==> src/rtl/sha256_pkg.sv <==
// Shared types, sizes and small-sigma functions for the SHA-256 message schedule.
package sha256_pkg;

  typedef logic [31:0] word_t;

  localparam int BLK_WORDS   = 16;
  localparam int SCHED_WORDS = 64;
  localparam int IDX_W       = 6;

  typedef enum logic {
    LOAD   = 1'b0,
    EXPAND = 1'b1
  } sched_state_t;

  // sigma0(x) = ROTR7 ^ ROTR18 ^ SHR3
  function automatic word_t ssig0(input word_t x);
    return {x[6:0], x[31:7]} ^ {x[17:0], x[31:18]} ^ {3'b000, x[31:3]};
  endfunction

  // sigma1(x) = ROTR17 ^ ROTR19 ^ SHR10
  function automatic word_t ssig1(input word_t x);
    return {x[16:0], x[31:17]} ^ {x[18:0], x[31:19]} ^ {10'b0, x[31:10]};
  endfunction

endpackage

==> src/rtl/sha256_msg_window.sv <==
// 16-word sliding window of the most recent schedule words; entry 15 is newest, 0 is oldest.
module sha256_msg_window
  import sha256_pkg::*;
(
  input  logic  clk,
  input  logic  shift_en,
  input  word_t shift_in,
  output word_t win0,
  output word_t win1,
  output word_t win9,
  output word_t win14
);

  word_t win_q [BLK_WORDS];

  // Contents are don't-care after reset, so the window carries no reset.
  always_ff @(posedge clk) begin
    if (shift_en) begin
      for (int i = 0; i < BLK_WORDS - 1; i++) begin
        win_q[i] <= win_q[i+1];
      end
      win_q[BLK_WORDS-1] <= shift_in;
    end
  end

  assign win0  = win_q[0];
  assign win1  = win_q[1];
  assign win9  = win_q[9];
  assign win14 = win_q[14];

endmodule

==> src/rtl/sha256_msg_sched.sv <==
// SHA-256 message-schedule sequencer: takes W0..W15 serially, expands and streams W0..W63.
module sha256_msg_sched
  import sha256_pkg::*;
(
  input  logic         clk,
  input  logic         rst,
  input  logic         in_valid,
  output logic         in_ready,
  input  logic [31:0]  in_word,
  output logic         out_valid,
  input  logic         out_ready,
  output logic [31:0]  out_word,
  output logic [5:0]   out_idx,
  output logic         out_last,
  output logic         busy,
  output sched_state_t state_dbg
);

  // Handshakes: a word moves on a rising edge where valid & ready are both high.
  // valid never waits on ready; out_word/out_idx/out_last hold while out_valid & !out_ready.

  localparam logic [IDX_W-1:0] LAST_BLK   = IDX_W'(BLK_WORDS - 1);
  localparam logic [IDX_W-1:0] LAST_SCHED = IDX_W'(SCHED_WORDS - 1);

  sched_state_t     state_q, state_d;
  logic [IDX_W-1:0] t_q, t_d;
  logic             out_valid_q, out_last_q, busy_q;
  word_t            out_word_q;
  logic [IDX_W-1:0] out_idx_q;

  logic  out_free;
  logic  load_out;
  word_t load_data;
  word_t w_new;
  word_t win0, win1, win9, win14;

  sha256_msg_window u_window (
    .clk      (clk),
    .shift_en (load_out),
    .shift_in (load_data),
    .win0     (win0),
    .win1     (win1),
    .win9     (win9),
    .win14    (win14)
  );

  assign w_new = ssig1(win14) + win9 + ssig0(win1) + win0;

  // State register
  always_ff @(posedge clk) begin
    if (rst) state_q <= LOAD;
    else     state_q <= state_d;
  end

  // Next state
  always_comb begin
    state_d = state_q;
    case (state_q)
      LOAD:    if (load_out && t_q == LAST_BLK)   state_d = EXPAND;
      EXPAND:  if (load_out && t_q == LAST_SCHED) state_d = LOAD;
      default: state_d = LOAD;
    endcase
  end

  // FSM outputs: a word enters the output register either from the input or from the expander
  always_comb begin
    out_free  = !out_valid_q || out_ready;
    in_ready  = 1'b0;
    load_out  = 1'b0;
    load_data = w_new;
    case (state_q)
      LOAD: begin
        in_ready  = out_free && !rst;
        load_out  = in_valid && out_free && !rst;
        load_data = in_word;
      end
      EXPAND: begin
        load_out = out_free;
      end
      default: ;
    endcase
  end

  assign t_d = load_out ? t_q + 1'b1 : t_q;

  always_ff @(posedge clk) begin
    if (rst) begin
      t_q         <= '0;
      out_valid_q <= 1'b0;
      out_word_q  <= '0;
      out_idx_q   <= '0;
      out_last_q  <= 1'b0;
      busy_q      <= 1'b0;
    end else begin
      t_q    <= t_d;
      busy_q <= (state_d != LOAD) || (t_d != '0);
      if (load_out) begin
        out_valid_q <= 1'b1;
        out_word_q  <= load_data;
        out_idx_q   <= t_q;
        out_last_q  <= (t_q == LAST_SCHED);
      end else if (out_ready) begin
        out_valid_q <= 1'b0;
        out_last_q  <= 1'b0;
      end
    end
  end

  assign out_valid = out_valid_q;
  assign out_word  = out_word_q;
  assign out_idx   = out_idx_q;
  assign out_last  = out_last_q;
  assign busy      = busy_q;
  assign state_dbg = state_q;

endmodule

==> config.mk <==
export PLATFORM = asap7
export DESIGN_NAME = sha256_msg_sched
export DESIGN_NICKNAME = d
export VERILOG_FILES = /design/src/rtl/sha256_pkg.sv /design/src/rtl/sha256_msg_window.sv /design/src/rtl/sha256_msg_sched.sv
export SDC_FILE = /design/constraint.sdc
export NUM_CORES = 1
export LEC_CHECK = 0
export BUFFER_PORTS_ARGS = -buffer_cell BUFx2_ASAP7_75t_R
export CORE_MARGIN = 1.5
export CORE_UTILIZATION = 60
export CORNER = BC
export DETAILED_ROUTE_END_ITERATION = 10
export GPL_ROUTABILITY_DRIVEN = 0
export HOLD_SLACK_MARGIN = 8.0
export PLACE_DENSITY = 0.83
export SYNTH_ARGS = -nofsm -noshare
export SYNTH_HDL_FRONTEND = slang
export SYNTH_SLANG_ARGS = --single-unit
==> constraint.sdc <==
# times in ps, capacitances in fF
create_clock -name clk -period 563 [get_ports clk]
set_input_delay 112.6 -clock clk [delete_from_list [all_inputs] [get_ports clk]]
set_output_delay 112.6 -clock clk [all_outputs]
set_load 5 [all_outputs]
# Word-level counts from Yosys, hierarchy flattened
# Memories as Yosys holds them, arrays and structs flattened.
# Index checks and enable logic that the tools add are counted.
[word_totals]
reg_bits = 48
latch_bits = 0
ram_bits = 512
mem_bits_ro = 0
in_bits = 36
out_inout_bits = 43
elab_cells = 42
memories = 1
[memory_table]
columns = ["name", "depth", "word_bits", "rd", "rd_ports_with_merged_regs", "wr", "line_no", "rtl"]
rows = [
  ["u_window.win_q", 16, 32, 16, 0, 16, "sha256_msg_window.sv:14", "word_t win_q [BLK_WORDS];"],
]
[op_classes]
add_sub_neg = 4
n_mul = 0
div_mod_pow = 0
magnitude_cmp = 0
eq_ne = 2
shift = 0
mux = 12
bitwise = 5
reduce_logical = 11
[op_table]
columns = ["operator", "count"]
rows = [
  ["adder 32 bit", 3],
  ["bitwise XOR 32 bit", 2],
  ["two-way mux 32 bit", 1],
  ["bitwise XOR 32 x 22 -> 32 bit", 1],
  ["bitwise XOR 32 x 29 -> 32 bit", 1],
  ["two-way mux 1 bit", 8],
  ["adder 6 x 1 -> 6 bit, second input constant", 1],
  ["equality test 6 x 4 -> 1 bit, second input constant", 1],
  ["equality test 6 bit, second input constant", 1],
  ["two-way mux 6 bit", 1],
  ["nonzero test 6 bit", 1],
  ["logical AND 1 bit", 5],
  ["case mux 1 bit (2 select lines)", 2],
  ["zero test 1 bit", 2],
  ["logical OR 1 bit", 2],
  ["nonzero test 2 bit", 1],
  ["inverter 1 bit", 1],
]

# Longest topological paths before layout
[logic_depth]
ltp_word = 9
depth_mapped = 17
depth_no_buf = 16

# By module
# A second synthesis with hierarchy kept.
[unflattened]
cells_unflattened = 3142
area_unflattened_um2 = 397.320
[modules_own_cells]
columns = ["module", "n_inst", "cells_per_inst", "area_each_um2"]
rows = [
  ["sha256_msg_window", 1, 2258, 289.121],
  ["sha256_msg_sched", 1, 884, 108.198],
]

# Least setup slack after synthesis
# OpenSTA, ideal clock, no wires.
[synth_timing]
kind = "reg2reg"
from = "memory u_window.win_q[0][57] (netlist name)"
to = "register out_word_q[26], in the netlist out_word[26]"
t_arrival_ps = 424.9
required_ps = 547.6
setup_slack_ps = 122.7
path_stages_with_launch = 15
path_buffers = 1
path_cell_list = "DFFHQNx1 > BUFx2 > XOR2x2 > XNOR2x2 > FAx1 > INVx1 > FAx1 > XNOR2x1 > OR4x1 > AOI211x1 > OA31x2 > AO221x1 > XNOR2x2 > NAND2x1 > AND4x1"
[synth_lines]
columns = ["item", "line_no", "rtl"]
rows = [
  ["from (decl)", "sha256_msg_window.sv:14", ""],
  ["to (signal assigned)", "sha256_msg_sched.sv:99", "out_word_q <= load_data;"],
  ["to (decl)", "sha256_msg_sched.sv:28", "word_t out_word_q;"],
]

==> results_dict.tcl <==
set metrics [dict create \
    status "finished, final reports clean" \
    maxSlewViolCount 0 \
    cp_cell_sequence "XOR2x2 > XNOR2x2 > FAx1 > INVx1 > FAx1 > XNOR2x1 > OR4x1 > OR3x1 > OA221x2 > OA21x2 > OA211x2 > XOR2x2 > AOI221x1" \
    cts.clk_slew.worst_paths_ps 17 \
    grt_pass1_wl_microns 10300 \
    slowest_stage "FAx1" \
    track_usage_pct 10.2 \
    cts_max_level 1 \
    skew_ps 12.3 \
    yosysUniqueCellTypes 40 \
    cts_sinks 560 \
    post_synth_xor_area_fraction_pct 8.04 \
    synth_fa_ha_area_share_pct 4.37 \
    die_area_sq_um 775 \
    pin_count 79 \
    synth.avg_cell_area_sq_um 0.145 \
    die_x_microns 27.8 \
    cts.path.max_buffers 3 \
    cts_setup_buffers 0 \
    max_stage_delay_ps 121 \
    cts_made_buffers 28 \
    area_growth_pct 4.53 \
    drc_errors 0 \
    synth_simple_gate_area_share_pct 16.3 \
    syn_area_sq_um 370 \
    worstSkewPairLatency_ps 79 \
    final-hold-violation-count 0 \
    async_flop_share_pct 0 \
    wl_per_cell_microns 2.43 \
    std_cell_rows 91 \
    routed_via_density 7.76 \
    layout.nets 2636 \
    cts_resized 0 \
    maxCapViolCount 0 \
    hpwl_microns 4980 \
    firstDrtPassIters 4 \
    critPathRequiredTime_ps 628 \
    cts_hold_buffers 0 \
    slew_headroom_pct 24.5 \
    synth_comb_area_leader "compound AO/OA/AOI/OAI gates" \
    setup_violations 0 \
    synth_ff_type "DFFHQNx1" \
    tns_ps 0 \
    portBuffers 78 \
    synth_top_cell_by_area "DFFHQNx1" \
    worst-slew-pin-transition_ps 242 \
    syn-num-nets 2656 \
    min_period_ps 494 \
    start_util_pct 60.8 \
    ant_nets 0 \
    wirelength_microns 6650 \
    ys_warn_count 1 \
    multi_input_area_sq_um 187 \
    start_kind "register" \
    chipHeight_microns 27.8 \
    cts_tree "built" \
    layout_commonest_cell "DFFHQNx1" \
    ys_seq_area_share_pct 44.1 \
    syn_inst 2558 \
    core_sq_um 609 \
    n_fill_cell 2746 \
    final_cell_mix "DFFHQNx1 (560), AND2x2 (423), AOI21x1 (404)" \
    vias 21300 \
    gr-total-overflow 0 \
    rsz0062_at_grt "false" \
    worst-r2r-setup-slack_ps 69 \
    drt_iter0_drc 595 \
    setup.worst_path.end_class "register" \
    fmax_ghz 2.02 \
    criticalPathCategory "register to register" \
    synth_area_leaders "DFFHQNx1 (44%), AOI21x1 (13%), AND2x2 (10%)" \
    antenna_cells 0 \
    drive_gt1_share_pct 39.5 \
    yosysTopAreaCellShare_pct 44.1 \
    period_share_pct 87.8 \
    grt_start_max_net_pins 104 \
    synth-compound-area-share_pct 21.7 \
    regArea_sq_um 163 \
    hold_path_class "register to register" \
    first_global_vias 19700 \
    worstPathMaxFanout 7 \
    arrival_ps 560 \
    clockRootBuffer "BUFx8" \
    synth_seq_cells 560 \
]
metrics by stage:
stage | instances | hold WS (ps) | area, sq um | util (%) | setup WS (ps)
floorplan | 2558 | 33.7 | 370 | - | 123
global placement | 2690 | 34.5 | 373 | 61.3 | 82.0
detailed placement | 2690 | 34.7 | 373 | 61.3 | 73.1
CTS | 2740 | 34.9 | 387 | 63.6 | 73.8
global route | 2740 | 35.4 | 387 | 63.6 | 60.4
finish | 2740 | 35.0 | 387 | 63.6 | 68.6
synthesized netlist by cell type (all sizes together) (4+ instances only):
library cell	instances
DFFHQN	560
AND2	423
AOI21	404
INV	179
BUF	166
NAND2	145
OA21	140
XNOR2	101
XOR2	84
FA	62
AO21	49
OAI21	32
OR2	28
MAJ	27
OR3	26
OA211	23
NOR2	21
AND3	15
AND4	11
OR4	11
OA22	8
AO221	7
AOI211	7
OA31	7
AO211	4
registers in the layout, indices dropped and copies added, names as in the netlist:
name,flops
out_word,32
out_idx,6
u_window.win_q,512
out_valid,1
state_dbg,1
out_last,1
busy,1
t_q,6
path summary, 6_finish.rpt:
path,start,endpoint,cells after the start
setup / recovery,u_window.win_q[0][49],u_window.win_q[1][253],13
hold / removal,u_window.win_q[1][235],u_window.win_q[1][235],1
setup reg to reg,u_window.win_q[0][49],u_window.win_q[1][253],13
hold reg to reg,u_window.win_q[1][235],u_window.win_q[1][235],1
logic make-up after synthesis:
| kind of cell | count (synthesis) |
|---|---|
| buffers and inverters | 345 |
| xor gates and xnor gates | 185 |
| AOI/OAI and AO/OA | 694 |
| DFF | 560 |
| adders and majority gates | 89 |
| and+or+nand+nor | 685 |
layer usage:
| metal | part of all wire, % | vias up | wire (microns) | GRT usage [%] |
|---|---|---|---|---|
| M1 | - | 8074 | - | - |
| M2 | 36 | 11900 | 2420 | 23.5 |
| M3 | 50 | 1110 | 3330 | 21.4 |
| M4 | 9.6 | 190 | 641 | 2.71 |
| M5 | 3.7 | 4 | 243 | 2.03 |
| M6 | 0.030 | 0 | 2 | 0 |
| M7 | 0 | - | 0 | 0 |
area by class of cell:
| type | instances | area share, % |
|---|---|---|
| Multi-Input combinational cell | 1653 | 48.3 |
| Sequential cell | 560 | 42.2 |
| Timing Repair Buffer | 116 | 2.49 |
| Inverter | 179 | 2.03 |
| Clock buffer | 38 | 3.01 |
| Clock inverter | 12 | 0.610 |
| Tap cell | 182 | 1.37 |
worst max-delay path, delay by kind of cell (launching register included):
family,cells,cell delay [ps]
compound gates,4,74
xor+xnor,4,121
fa+ha+maj,2,151
buf+inv,1,14
flops,1,57
simple gates,2,61
Power is not shown: default switching activity piles up to over one toggle a cycle in this logic, so the estimate is an artifact.
